The PDK used here is ASAP7 with modified .lib files: the timing, capacitance and power values were changed, while the .lef, .gds and wire RC files are unchanged. All results below are for the modified .lib, and differ from what the original PDK gives.

--- config.mk ---
export PLATFORM = asap7
export DESIGN_NAME = alu_cmd_sequencer
export DESIGN_NICKNAME = d
export VERILOG_FILES = /design/src/rtl/alu_cmd_sequencer.sv
export SDC_FILE = /design/constraint.sdc
export NUM_CORES = 1
export LEC_CHECK = 0
export ABC_AREA = 1
export BC_NLDM_LIB_FILES = /design/modified/asap7sc7p5t_AO_RVT_FF_nldm_211120.lib /design/modified/asap7sc7p5t_INVBUF_RVT_FF_nldm_220122.lib /design/modified/asap7sc7p5t_OA_RVT_FF_nldm_211120.lib /design/modified/asap7sc7p5t_SIMPLE_RVT_FF_nldm_211120.lib /design/modified/asap7sc7p5t_SEQ_RVT_FF_nldm_220123.lib
export BUFFER_PORTS_ARGS = -buffer_cell BUFx3_ASAP7_75t_R
export CAP_MARGIN = 30
export CORE_ASPECT_RATIO = 2
export CORE_MARGIN = 2.5
export CORE_UTILIZATION = 35
export CORNER = BC
export DETAILED_ROUTE_END_ITERATION = 10
export PLACE_DENSITY = 0.56
export SLEW_MARGIN = 25
export SYNTH_ARGS = -nofsm -noshare
export SYNTH_HDL_FRONTEND = slang
export SYNTH_SLANG_ARGS = --single-unit
--- constraint.sdc ---
# times in ps, capacitances in fF
create_clock -name clk -period 220 [get_ports clk]
set_input_delay 22 -clock clk [delete_from_list [all_inputs] [get_ports clk]]
set_output_delay 22 -clock clk [all_outputs]
set_load 5 [all_outputs]
--- src/rtl/alu_cmd_sequencer.sv ---
// Command/response sequencer for a 16-bit ALU: issues operands, waits a fixed
// settle time, captures result/error, and tracks accumulator, sticky errors and op count.
module alu_cmd_sequencer #(
  parameter int ALU_LAT = 2,
  parameter int CNT_W   = 8
) (
  input  logic             clk,
  input  logic             reset,
  input  logic             cmd_valid,
  output logic             cmd_ready,
  input  logic [15:0]      cmd_a,
  input  logic [15:0]      cmd_b,
  input  logic [3:0]       cmd_op,
  input  logic             cmd_use_acc,
  input  logic             cmd_clr_err,
  output logic [15:0]      alu_a,
  output logic [15:0]      alu_b,
  output logic [3:0]       alu_op,
  input  logic [31:0]      alu_result,
  input  logic [1:0]       alu_error,
  output logic             rsp_valid,
  input  logic             rsp_ready,
  output logic [31:0]      rsp_result,
  output logic [2:0]       rsp_error,
  output logic [31:0]      acc,
  output logic [2:0]       sticky_err,
  output logic [CNT_W-1:0] op_count
);

  typedef enum logic [1:0] {IDLE, SETTLE, DONE} state_e;

  localparam logic [3:0] CNT_LD = 4'(ALU_LAT - 1);

  state_e           state_q;
  logic [3:0]       cnt_q;
  logic [15:0]      alu_a_q, alu_b_q;
  logic [3:0]       alu_op_q;
  logic [31:0]      rsp_result_q, acc_q;
  logic [2:0]       rsp_error_q, sticky_q;
  logic [CNT_W-1:0] op_count_q;
  logic [2:0]       sticky_d;
  logic             illegal_op;

  // A clear coinciding with a capture still keeps the newly captured error.
  assign sticky_d   = cmd_clr_err ? 3'b000 : sticky_q;
  assign illegal_op = (cmd_op == 4'd12) || (cmd_op == 4'd13);

  assign cmd_ready  = (state_q == IDLE) && reset;
  assign rsp_valid  = (state_q == DONE);
  assign alu_a      = alu_a_q;
  assign alu_b      = alu_b_q;
  assign alu_op     = alu_op_q;
  assign rsp_result = rsp_result_q;
  assign rsp_error  = rsp_error_q;
  assign acc        = acc_q;
  assign sticky_err = sticky_q;
  assign op_count   = op_count_q;

  always_ff @(posedge clk or negedge reset) begin
    if (!reset) begin
      state_q      <= IDLE;
      cnt_q        <= '0;
      alu_a_q      <= '0;
      alu_b_q      <= '0;
      alu_op_q     <= '0;
      rsp_result_q <= '0;
      rsp_error_q  <= '0;
      acc_q        <= '0;
      sticky_q     <= '0;
      op_count_q   <= '0;
    end else begin
      sticky_q <= sticky_d;
      case (state_q)
        IDLE: begin
          if (cmd_valid) begin
            if (illegal_op) begin
              rsp_result_q <= '0;
              rsp_error_q  <= 3'b100;
              sticky_q     <= sticky_d | 3'b100;
              state_q      <= DONE;
            end else begin
              alu_a_q  <= cmd_use_acc ? acc_q[15:0] : cmd_a;
              alu_b_q  <= cmd_b;
              alu_op_q <= cmd_op;
              cnt_q    <= CNT_LD;
              state_q  <= SETTLE;
            end
          end
        end
        SETTLE: begin
          if (cnt_q == 4'd0) begin
            rsp_result_q <= alu_result;
            rsp_error_q  <= {1'b0, alu_error};
            sticky_q     <= sticky_d | {1'b0, alu_error};
            state_q      <= DONE;
          end else begin
            cnt_q <= cnt_q - 4'd1;
          end
        end
        DONE: begin
          if (rsp_ready) begin
            if (rsp_error_q == 3'b000) acc_q <= rsp_result_q;
            op_count_q <= op_count_q + 1'b1;
            state_q    <= IDLE;
          end
        end
        default: state_q <= IDLE;
      endcase
    end
  end

endmodule

--- asap7_excerpts/config.mk ---
# Some lines of asap7/config.mk
# A value set with ?= is a default, which the design's own settings replace.
export DONT_USE_CELLS          = *x1p*_ASAP7* *xp*_ASAP7*
export DONT_USE_CELLS          += SDF* ICG*
export IO_PLACER_H             ?= M4
export IO_PLACER_V             ?= M5
export MIN_ROUTING_LAYER       ?= M2
export MIN_CLK_ROUTING_LAYER   ?= M4
export MAX_ROUTING_LAYER       ?= M7
--- asap7_excerpts/tech.lef ---
# Some lines of asap7/lef/asap7_tech_1x_201209.lef
LAYER M2
  TYPE ROUTING ;
  DIRECTION HORIZONTAL ;
  WIDTH 0.018 ;
  PITCH 0.045 0.036 ;
END M2
LAYER M3
  TYPE ROUTING ;
  DIRECTION VERTICAL ;
  PITCH 0.036 ;
  WIDTH 0.018 ;
END M3
LAYER M4
  TYPE ROUTING ;
  DIRECTION HORIZONTAL ;
  PITCH 0.048 ;
  WIDTH 0.024 ;
END M4
LAYER M5
  TYPE ROUTING ;
  DIRECTION VERTICAL ;
  PITCH 0.048 ;
  WIDTH 0.024 ;
END M5
LAYER M6
  TYPE ROUTING ;
  DIRECTION HORIZONTAL ;
  PITCH 0.064 ;
  WIDTH 0.032 ;
END M6
LAYER M7
  TYPE ROUTING ;
  DIRECTION VERTICAL ;
  PITCH 0.064 ;
  WIDTH 0.032 ;
  TYPE ROUTING ;
  DIRECTION VERTICAL ;
END M7
# Some lines of asap7/lef/asap7sc7p5t_28_R_1x_220121a.lef
SITE asap7sc7p5t
  CLASS CORE ;
  SIZE 0.054 BY 0.270 ;
END asap7sc7p5t
--- asap7_excerpts/setRC.tcl ---
# Some lines of asap7/setRC.tcl
# kohm/um and fF/um, for estimates until the routed wires are extracted.
set_layer_rc -layer M2 -resistance 4.62311E-02 -capacitance 1.84542E-01
set_layer_rc -layer M3 -resistance 3.63251E-02 -capacitance 1.53955E-01
set_layer_rc -layer M4 -resistance 2.03083E-02 -capacitance 1.89434E-01
set_layer_rc -layer M5 -resistance 1.93005E-02 -capacitance 1.71593E-01
set_layer_rc -layer M6 -resistance 1.18619E-02 -capacitance 1.76146E-01
set_layer_rc -layer M7 -resistance 1.25311E-02 -capacitance 1.47030E-01
set_wire_rc -signal -resistance 3.23151E-02 -capacitance 1.73323E-01
set_wire_rc -clock -resistance 5.13971E-02 -capacitance 1.44549E-01
--- asap7_excerpts/modified/cells.lib ---
/* modified .lib: these are not the original PDK's values */
/* Excerpt of the modified library that the flow read. It holds, for a selection of cell families,
   the type with the most total area after synthesis. Some cells of the worst setup path after
   layout are included. Delay tables are given for some arcs of that path, cut to the rows and
   columns near its slews and loads. The other tables are samples, cut to their first index points.
   Units and nominal conditions, the same in each file, are given once. Everything else is left out.
   */
/* /design/modified/asap7sc7p5t_AO_RVT_FF_nldm_211120.lib (modified) */
library (asap7sc7p5t_AO_RVT_FF_nldm_211120) {
  delay_model : table_lookup;
  capacitive_load_unit (1,ff);
  leakage_power_unit : "1pW";
  time_unit : "1ps";
  voltage_unit : "1V";
  input_threshold_pct_fall : 50;
  input_threshold_pct_rise : 50;
  nom_voltage : 0.77;
  output_threshold_pct_fall : 50;
  output_threshold_pct_rise : 50;
  slew_lower_threshold_pct_fall : 10;
  slew_lower_threshold_pct_rise : 10;
  slew_upper_threshold_pct_fall : 90;
  slew_upper_threshold_pct_rise : 90;
  lu_table_template (delay_template_7x7_x1) {
    variable_1 : input_net_transition;
    variable_2 : total_output_net_capacitance;
  }
  power_lut_template (power_template_7x7_x1) {
    variable_1 : input_transition_time;
    variable_2 : total_output_net_capacitance;
  }
  cell (AOI21x1_ASAP7_75t_R) {
    area : 0.11664;
    leakage_power () {
      value : 105.838;
    }
    pin (Y) {
      direction : output;
      function : "(!A1 * !B) + (!A2 * !B)";
      timing () {
        related_pin : "A1";
        timing_sense : negative_unate;
        timing_type : combinational;
        cell_fall (delay_template_7x7_x1) {
          index_1 ("20, 40, 80");
          index_2 ("1.44, 2.88");
          values ( \
            "12.2611, 15.8977", \
            "15.4721, 20.2808", \
            "19.4823, 25.6309" \
          );
        }
      }
      internal_power () {
        related_pin : "B";
        when : "(!A1 * !A2)";
        rise_power (power_template_7x7_x1) {
          index_1 ("5, 10, 20");
          index_2 ("0.36, 0.72");
          values ( \
            "0.51968, 0.527331", \
            "0.510934, 0.515179", \
            "0.517726, 0.519245" \
          );
        }
      }
    }
    pin (A1) {
      direction : input;
      capacitance : 0.892649;
      rise_capacitance : 0.880762;
      fall_capacitance : 0.892649;
    }
    pin (A2) {
      direction : input;
      capacitance : 0.784634;
      rise_capacitance : 0.783965;
      fall_capacitance : 0.784634;
    }
    pin (B) {
      direction : input;
      capacitance : 0.893966;
      rise_capacitance : 0.893966;
      fall_capacitance : 0.892174;
    }
  }
}
/* /design/modified/asap7sc7p5t_INVBUF_RVT_FF_nldm_220122.lib (modified) */
library (asap7sc7p5t_INVBUF_RVT_FF_nldm_211120) {
  lu_table_template (delay_template_7x7_x1) {
    variable_1 : input_net_transition;
    variable_2 : total_output_net_capacitance;
  }
  power_lut_template (power_template_7x7_x1) {
    variable_1 : input_transition_time;
    variable_2 : total_output_net_capacitance;
  }
  cell (BUFx2_ASAP7_75t_R) {
    area : 0.0729;
    leakage_power () {
      value : 232.233;
    }
    pin (Y) {
      direction : output;
      function : "A";
      timing () {
        related_pin : "A";
        timing_sense : positive_unate;
        timing_type : combinational;
        cell_rise (delay_template_7x7_x1) {
          index_1 ("5, 10");
          index_2 ("1.44, 2.88, 5.76");
          values ( \
            "12.063, 14.2371, 18.0921", \
            "13.5125, 15.681, 19.5384" \
          );
        }
      }
    }
    pin (A) {
      direction : input;
      capacitance : 0.519338;
      rise_capacitance : 0.519338;
      fall_capacitance : 0.519035;
    }
  }
  cell (INVx1_ASAP7_75t_R) {
    area : 0.04374;
    leakage_power () {
      value : 78.605;
    }
    pin (Y) {
      direction : output;
      function : "!A";
      timing () {
        related_pin : "A";
        timing_sense : negative_unate;
        timing_type : combinational;
        cell_rise (delay_template_7x7_x1) {
          index_1 ("20, 40");
          index_2 ("0.72, 1.44, 2.88, 5.76");
          values ( \
            "8.42575, 11.208, 15.5921, 22.9676", \
            "11.2351, 14.9246, 20.7975, 29.6903" \
          );
        }
      }
      internal_power () {
        related_pin : "A";
        rise_power (power_template_7x7_x1) {
          index_1 ("5, 10, 20");
          index_2 ("0.72, 1.44, 2.88");
          values ( \
            "0.162359, 0.167214, 0.171199", \
            "0.156323, 0.159246, 0.162204", \
            "0.158432, 0.159573, 0.160526" \
          );
        }
      }
    }
    pin (A) {
      direction : input;
      capacitance : 0.526461;
      rise_capacitance : 0.526432;
      fall_capacitance : 0.526461;
    }
  }
}
/* /design/modified/asap7sc7p5t_OA_RVT_FF_nldm_211120.lib (modified) */
library (asap7sc7p5t_OA_RVT_FF_nldm_211120) {
  lu_table_template (delay_template_7x7_x1) {
    variable_1 : input_net_transition;
    variable_2 : total_output_net_capacitance;
  }
  cell (OAI21x1_ASAP7_75t_R) {
    area : 0.11664;
    leakage_power () {
      value : 178.57;
    }
    pin (Y) {
      direction : output;
      function : "(!A1 * !A2) + (!B)";
      timing () {
        related_pin : "A1";
        timing_sense : negative_unate;
        timing_type : combinational;
        cell_rise (delay_template_7x7_x1) {
          index_1 ("5, 10, 20");
          index_2 ("0.72, 1.44, 2.88");
          values ( \
            "9.14892, 11.448, 15.8964", \
            "10.9554, 13.2185, 17.6804", \
            "13.9703, 16.7694, 21.549" \
          );
        }
      }
    }
    pin (A1) {
      direction : input;
      capacitance : 0.991368;
      rise_capacitance : 0.991368;
      fall_capacitance : 0.979936;
    }
    pin (A2) {
      direction : input;
      capacitance : 0.863136;
      rise_capacitance : 0.862088;
      fall_capacitance : 0.863136;
    }
    pin (B) {
      direction : input;
      capacitance : 1.10311;
      rise_capacitance : 1.10262;
      fall_capacitance : 1.10311;
    }
  }
}
/* /design/modified/asap7sc7p5t_SIMPLE_RVT_FF_nldm_211120.lib (modified) */
library (asap7sc7p5t_SIMPLE_RVT_FF_nldm_250407) {
  lu_table_template (delay_template_7x7) {
    variable_1 : input_net_transition;
    variable_2 : total_output_net_capacitance;
  }
  cell (AND2x4_ASAP7_75t_R) {
    area : 0.1458;
    pin (Y) {
      direction : output;
      function : "(A * B)";
      timing () {
        related_pin : "A";
        timing_sense : positive_unate;
        timing_type : combinational;
        cell_rise (delay_template_7x7) {
          index_1 ("20, 40");
          index_2 ("5.76, 11.52, 23.04, 46.08");
          values ( \
            "20.1231, 24.6426, 32.8909, 48.8857", \
            "22.6987, 27.2874, 35.6172, 51.6604" \
          );
        }
      }
    }
    pin (A) {
      direction : input;
      capacitance : 1.09444;
      rise_capacitance : 1.09444;
      fall_capacitance : 1.07251;
    }
    pin (B) {
      direction : input;
      capacitance : 1.05468;
      rise_capacitance : 1.05281;
      fall_capacitance : 1.05468;
    }
  }
  cell (AND3x1_ASAP7_75t_R) {
    area : 0.08748;
    cell_leakage_power : 110.91;
    leakage_power () {
      value : 110.91;
    }
    pin (Y) {
      direction : output;
      function : "(A * B * C)";
    }
    pin (A) {
      direction : input;
      capacitance : 0.633722;
      rise_capacitance : 0.632849;
      fall_capacitance : 0.633722;
    }
    pin (B) {
      direction : input;
      capacitance : 0.594074;
      rise_capacitance : 0.594074;
      fall_capacitance : 0.583238;
    }
    pin (C) {
      direction : input;
      capacitance : 0.626054;
      rise_capacitance : 0.626054;
      fall_capacitance : 0.614474;
    }
  }
  cell (NAND2x1_ASAP7_75t_R) {
    area : 0.08748;
    cell_leakage_power : 89.0878;
    leakage_power () {
      value : 89.0878;
    }
    pin (Y) {
      direction : output;
      function : "(!A) + (!B)";
    }
    pin (A) {
      direction : input;
      capacitance : 0.712127;
      rise_capacitance : 0.712127;
      fall_capacitance : 0.689905;
    }
    pin (B) {
      direction : input;
      capacitance : 0.713163;
      rise_capacitance : 0.7121;
      fall_capacitance : 0.713163;
    }
  }
  cell (NAND2x2_ASAP7_75t_R) {
    area : 0.1458;
    pin (Y) {
      direction : output;
      function : "(!A) + (!B)";
      timing () {
        related_pin : "A";
        timing_sense : negative_unate;
        timing_type : combinational;
        cell_rise (delay_template_7x7) {
          index_1 ("10, 20, 40, 80");
          index_2 ("1.44, 2.88, 5.76");
          values ( \
            "13.3685, 16.2713, 21.9075", \
            "17.482, 20.9565, 26.8367", \
            "23.4197, 27.8881, 35.5559", \
            "32.148, 37.9662, 48.0463" \
          );
        }
      }
    }
    pin (A) {
      direction : input;
      capacitance : 1.3854;
      rise_capacitance : 1.3854;
      fall_capacitance : 1.34389;
    }
    pin (B) {
      direction : input;
      capacitance : 1.46636;
      rise_capacitance : 1.46385;
      fall_capacitance : 1.46636;
    }
  }
  cell (NOR2x1_ASAP7_75t_R) {
    area : 0.08748;
    cell_leakage_power : 58.2586;
    leakage_power () {
      value : 58.2586;
    }
    pin (Y) {
      direction : output;
      function : "(!A * !B)";
      timing () {
        related_pin : "A";
        timing_sense : negative_unate;
        timing_type : combinational;
        cell_rise (delay_template_7x7) {
          index_1 ("5, 10");
          index_2 ("0.72, 1.44, 2.88");
          values ( \
            "11.2577, 14.392, 20.5223", \
            "13.2798, 16.5141, 22.6751" \
          );
        }
      }
    }
    pin (A) {
      direction : input;
      capacitance : 0.871552;
      rise_capacitance : 0.8422;
      fall_capacitance : 0.871552;
    }
    pin (B) {
      direction : input;
      capacitance : 0.883352;
      rise_capacitance : 0.883352;
      fall_capacitance : 0.881784;
    }
  }
  cell (TIEHIx1_ASAP7_75t_R) {
    area : 0.04374;
    cell_leakage_power : 2.15347;
    leakage_power () {
      value : 2.15347;
    }
    pin (H) {
      direction : output;
      function : "1";
    }
  }
  cell (XOR2x2_ASAP7_75t_R) {
    area : 0.16038;
    cell_leakage_power : 291.782;
    leakage_power () {
      value : 291.782;
    }
    pin (Y) {
      direction : output;
      function : "(A * !B) + (!A * B)";
      timing () {
        related_pin : "A";
        timing_sense : non_unate;
        timing_type : combinational;
        cell_rise (delay_template_7x7) {
          index_1 ("5, 10");
          index_2 ("1.44, 2.88");
          values ( \
            "27.2262, 30.2733", \
            "28.9557, 32.0076" \
          );
        }
      }
    }
    pin (A) {
      direction : input;
      capacitance : 0.886285;
      rise_capacitance : 0.81766;
      fall_capacitance : 0.886285;
    }
    pin (B) {
      direction : input;
      capacitance : 0.962749;
      rise_capacitance : 0.962749;
      fall_capacitance : 0.956928;
    }
  }
}
/* /design/modified/asap7sc7p5t_SEQ_RVT_FF_nldm_220123.lib (modified) */
library (asap7sc7p5t_SEQ_RVT_FF_nldm_220123) {
  lu_table_template (delay_template_7x7) {
    variable_1 : input_net_transition;
    variable_2 : total_output_net_capacitance;
  }
  power_lut_template (passive_power_template_7x1) {
    variable_1 : input_transition_time;
  }
  cell (DFFASRHQNx1_ASAP7_75t_R) {
    area : 0.37908;
    leakage_power () {
      value : 272.66;
    }
    pin (QN) {
      direction : output;
      function : "IQN";
      timing () {
        related_pin : "CLK";
        timing_sense : non_unate;
        timing_type : rising_edge;
        cell_fall (delay_template_7x7) {
          index_1 ("5, 10");
          index_2 ("2.88, 5.76, 11.52");
          values ( \
            "47.6917, 57.5177, 73.3642", \
            "49.2604, 59.0834, 74.9293" \
          );
        }
      }
    }
    pin (CLK) {
      direction : input;
      capacitance : 0.493089;
      rise_capacitance : 0.493089;
      fall_capacitance : 0.492899;
      internal_power () {
        when : "(!D * !RESETN * !SETN * !QN)";
        rise_power (passive_power_template_7x1) {
          index_1 ("5, 10");
          values ( \
            "0.4014, 0.395592" \
          );
        }
      }
    }
    pin (D) {
      direction : input;
      capacitance : 0.61096;
      rise_capacitance : 0.61096;
      fall_capacitance : 0.608101;
    }
    pin (RESETN) {
      direction : input;
      capacitance : 0.786851;
      rise_capacitance : 0.786851;
      fall_capacitance : 0.784297;
    }
    pin (SETN) {
      direction : input;
      capacitance : 1.14117;
      rise_capacitance : 1.13887;
      fall_capacitance : 1.14117;
    }
    ff (IQN,IQNN) {
      clear : "!SETN";
      clocked_on : "CLK";
      next_state : "!D";
      preset : "!RESETN";
    }
  }
}
Results with the modified .lib:
# Use of the excerpt's cells after synthesis
# synth_cells_by_type
cell	count	area_um2
DFFASRHQNx1	120	45.490
AOI21x1	75	8.748
INVx1	129	5.642
AND3x1	63	5.511
NAND2x1	37	3.237
NOR2x1	37	3.237
BUFx2	27	1.968
XOR2x2	5	0.802
NAND2x2	3	0.437
AND2x4	1	0.146
OAI21x1	1	0.117
TIEHIx1	1	0.044
types not in the excerpt (16)	115	11.270
all cells	614	86.649

# Slew, load and delay along the final worst setup path
# Loads are pin plus wire capacitance. Wire resistance can move a delay away from a plain table lookup.
# layout_path_start
path_type	register -> register
launch_clock_arrival_ps	51.2
# layout_path_arcs
cell	pins	edge_in_out	wire_delay_in_ps	in_slew_ps	fanout	load_cap_fF	arc_delay_ps
DFFASRHQNx1	CLK->QN	rise->fall	0.0	7.7	6	4.12	52.6
INVx1	A->Y	fall->rise	0.3	35.0	3	2.46	17.8
AND2x4	A->Y	rise->rise	0.2	22.6	15	12.44	24.0
AOI21x1	A1->Y	rise->fall	0.9	26.2	2	2.62	16.5
NAND2x2	A->Y	fall->rise	0.2	21.1	2	3.37	22.2
INVx5	A->Y	rise->fall	0.3	28.7	34	34.36	15.6
AOI21x1	A2->Y	fall->rise	22.3	79.7	1	0.70	17.7
# layout_capture
t_arrival_ps	241.8
required_time_ps	255.9
path_slack_ps	14.0

Results with the modified .lib:
==> run_results.csv <==
group,metric,value,unit
status,status,"finished with violations",
status,violations,"negative hold slack",
timing,rsz0062_at_grt,"no",
layout,antennaDiodeCount,0,
synthesis,ys_types,28,
synthesis,synth.most_common_cell,"INVx1",
setup_path,arrival,242,ps
job,drv_cap,0,
detailed_routing,drtPass1Iterations,4,
place,port_buffers,191,
timing,whs,-0.410,ps
timing,min_period_over_period,93.6,%
timing,fmax,4860,MHz
detailed_routing,route.m4.wl,331,um
power,power_density,49000,nW/um2
cts,htree_levels,4,
layout,drive_gt1_share,34.5,%
global_route,grt_overflow_total,0,
timing,relSlewSlack,63.6,%
detailed_routing,avgRoutedWirePerCell,2.06,um
place,hpwl,1.86,mm
synthesis,ys_seq_area_share,52.5,%
cts,cts_tree,"done",
synthesis,synth-compound-area-share,20.0,%
global_route,grt_pass1_wl,3.75,mm
detailed_routing,routed_wl,2.46,mm
layout,final_util,51.7,%
layout,area_growth_syn_to_layout,44.4,%
global_route,grt_pass1_vias,6426,
synthesis,synth-simple-area-share,15.4,%
detailed_routing,num_vias,6809,
cts,cts_setup_buffers,0,
detailed_routing,drc,0,
detailed_routing,drtAntennaViolNets,0,
floorplanning,io_pins,192,
synthesis,synth_xor_xnor_area_share,1.11,%
synthesis,syn_avg_cell_area,0.141,um2
cts,path_clk_slew,8,ps
floorplanning,initial_utilization,35.8,%
synthesis,synth_comb_area_leader,"compound AO/OA/AOI/OAI gates",
setup_path,worst-path-max-fanout,34,
setup_path,crit_type,"flip-flop to flip-flop",
setup_path,cp-end-kind,"flip-flop",
timing,fin_skew,5.95,ps
timing,hold_viol_final,1,
timing,finalCriticalPeriod,206,ps
detailed_routing,drt_iter0_drc,164,
timing,tns,0,ps
power,p_leak,123,nW
synthesis,yosys.area.top_type,"DFFASRHQNx1",
synthesis,synth_commonest_cells,"129 x INVx1, 120 x DFFASRHQNx1, 86 x AO21x1, 75 x AOI21x1, 63 x AND3x1",
hold_path,hold_path.class,"input pin to flip-flop",
synthesis,mappedNetlistArea,86.6,um2
layout,nets,1097,
setup_path,crit_required,256,ps
place,post_dp_cell_area,111,um2
synthesis,synthCells,614,
synthesis,synth_top_cell_area_share,52.5,%
cts,clkSinkCount,120,
timing,worst_pin_slew,116,ps
floorplanning,placementRows,81,
synthesis,synth_fa_ha_area_share,0,%
floorplanning,die_w,16.1,um
detailed_routing,m3WireLength,1.11,mm
synthesis,synth_warnings,1,
detailed_routing,m2Wirelength,920,um
cts,cts_max_path_buffers,2,
place,dp.cells,1061,
place,gp_congestion,0.546,
layout,design_area,125,um2
detailed_routing,top_layer,"M5",
cts,cts_buffers,17,
floorplanning,die-area,439,um2
synthesis,synth_ff_type,"DFFASRHQNx1",
synthesis,ys_ff_latch,120,
power,p_total,6.14,mW
detailed_routing,via_per_inst,5.70,
global_route,grt_max_degree,71,
cts,cts_hold_buf,103,
synthesis,synth_area_leaders,"DFFASRHQNx1 52%, AOI21x1 10%, AO21x1 8.7%",
global_route,grtUsageTotal,6.81,%
setup_path,cp-start-kind,"flip-flop",
floorplanning,die_h,27.3,um
synthesis,synth_async_sr_flop_share,100,%
timing,setup_viol,0,
timing,drv_slew,0,
cts,root_buffer,"BUFx8",
cts,clkLatencyLatePin,54,ps
layout,layout.cells.non_filler,1194,
power,irDropWorstVdd,20.4,mV
cts,cts_resized,0,
floorplanning,core,242,um2
[cell families (layout without fill, tap and decap cells)]
kind of cell,count (synthesis),after routing
other cells,1,120
flops,120,120
compound gates,169,169
buf+inv,170,469
xor+xnor,6,6
simple gates,148,148
[worst max-delay path, stage by stage (launching register included)]
cell,delay (ps)
DFFASRHQNx1,53
INVx1,18
AND2x4,24
AOI21x1,16
NAND2x2,22
INVx5,16
AOI21x1,18
[metrics by stage]
stage                     hold WS, ps  worst slack (ps)
after global placement           24.8              27.8
after detailed placement         24.6              25.9
final                          -0.410              14.0
after CTS                      0.0342              23.0
after floorplan                  4.76              42.9
after global routing            0.122              2.50
[layout by cell type, fill, tap and decap left out, types with 4 or more instances in the layout]
cell type,instances
BUFx4f,4
NAND2x1,37
BUFx2,104
AOI21x1,75
BUFx16f,16
DFFASRHQNx1,120
TIEHIx1,120
AND2x2,4
BUFx3,200
XOR2x2,5
INVx1,129
BUFx6f,5
AND3x1,63
AO21x1,86
NOR2x1,37
[path summary, 6_finish.rpt]
check / slack [ps] / cells after the start / from / end
worst max-delay path: 14 / 6 / state_q[0]$_DFFE_PN0P_ / rsp_result[8]$_DFFE_PN0P_
worst min-delay path: -0.4 / 4 / alu_error[0] / rsp_error[0]$_DFFE_PN0P_
worst max register to register: 14 / 6 / state_q[0]$_DFFE_PN0P_ / rsp_result[8]$_DFFE_PN0P_
worst min register to register: 44 / 1 / op_count[6]$_DFFE_PN0P_ / op_count[6]$_DFFE_PN0P_
max in group asynchronous: 168 / 4 / reset / rsp_result[22]$_DFFE_PN0P_
min in group asynchronous: 5 / 4 / reset / acc[7]$_DFFE_PN0P_
[per-layer routing]
layer | vias to the layer above | global-route usage (%)
M1 | 2617 | -
M2 | 3703 | 14.1
M3 | 412 | 12.6
M4 | 77 | 4.50
M5 | 0 | 2.48
M6 | 0 | 0
M7 | - | 0
[flip-flops by register name, indices dropped and copies added (netlist names)]
register,count
cnt_q,4
op_count,8
acc,32
rsp_error,3
rsp_result,32
alu_b,16
sticky_err,3
alu_a,16
alu_op,4
state_q,2
[final cells by class]
class	instances	area, um2
Fill cell	1341	117
Sequential cell	120	45.5
Multi-Input combinational cell	323	31.6
Timing Repair Buffer	308	25.7
Clock buffer	22	5.85
Inverter	131	5.80
Tie cell	120	5.25
Tap cell	162	4.72
Clock inverter	8	0.685
[where the power goes]
group | internal [mW] | leakage (nW) | switching (mW)
logic | 1.47 | 86.8 | 1.51
clock network | 1.20 | 16.6 | 0.384
registers | 1.48 | 19.2 | 0.106
total | 4.14 | 123 | 2.00
Note: power is estimated with default switching activity, not from simulation.
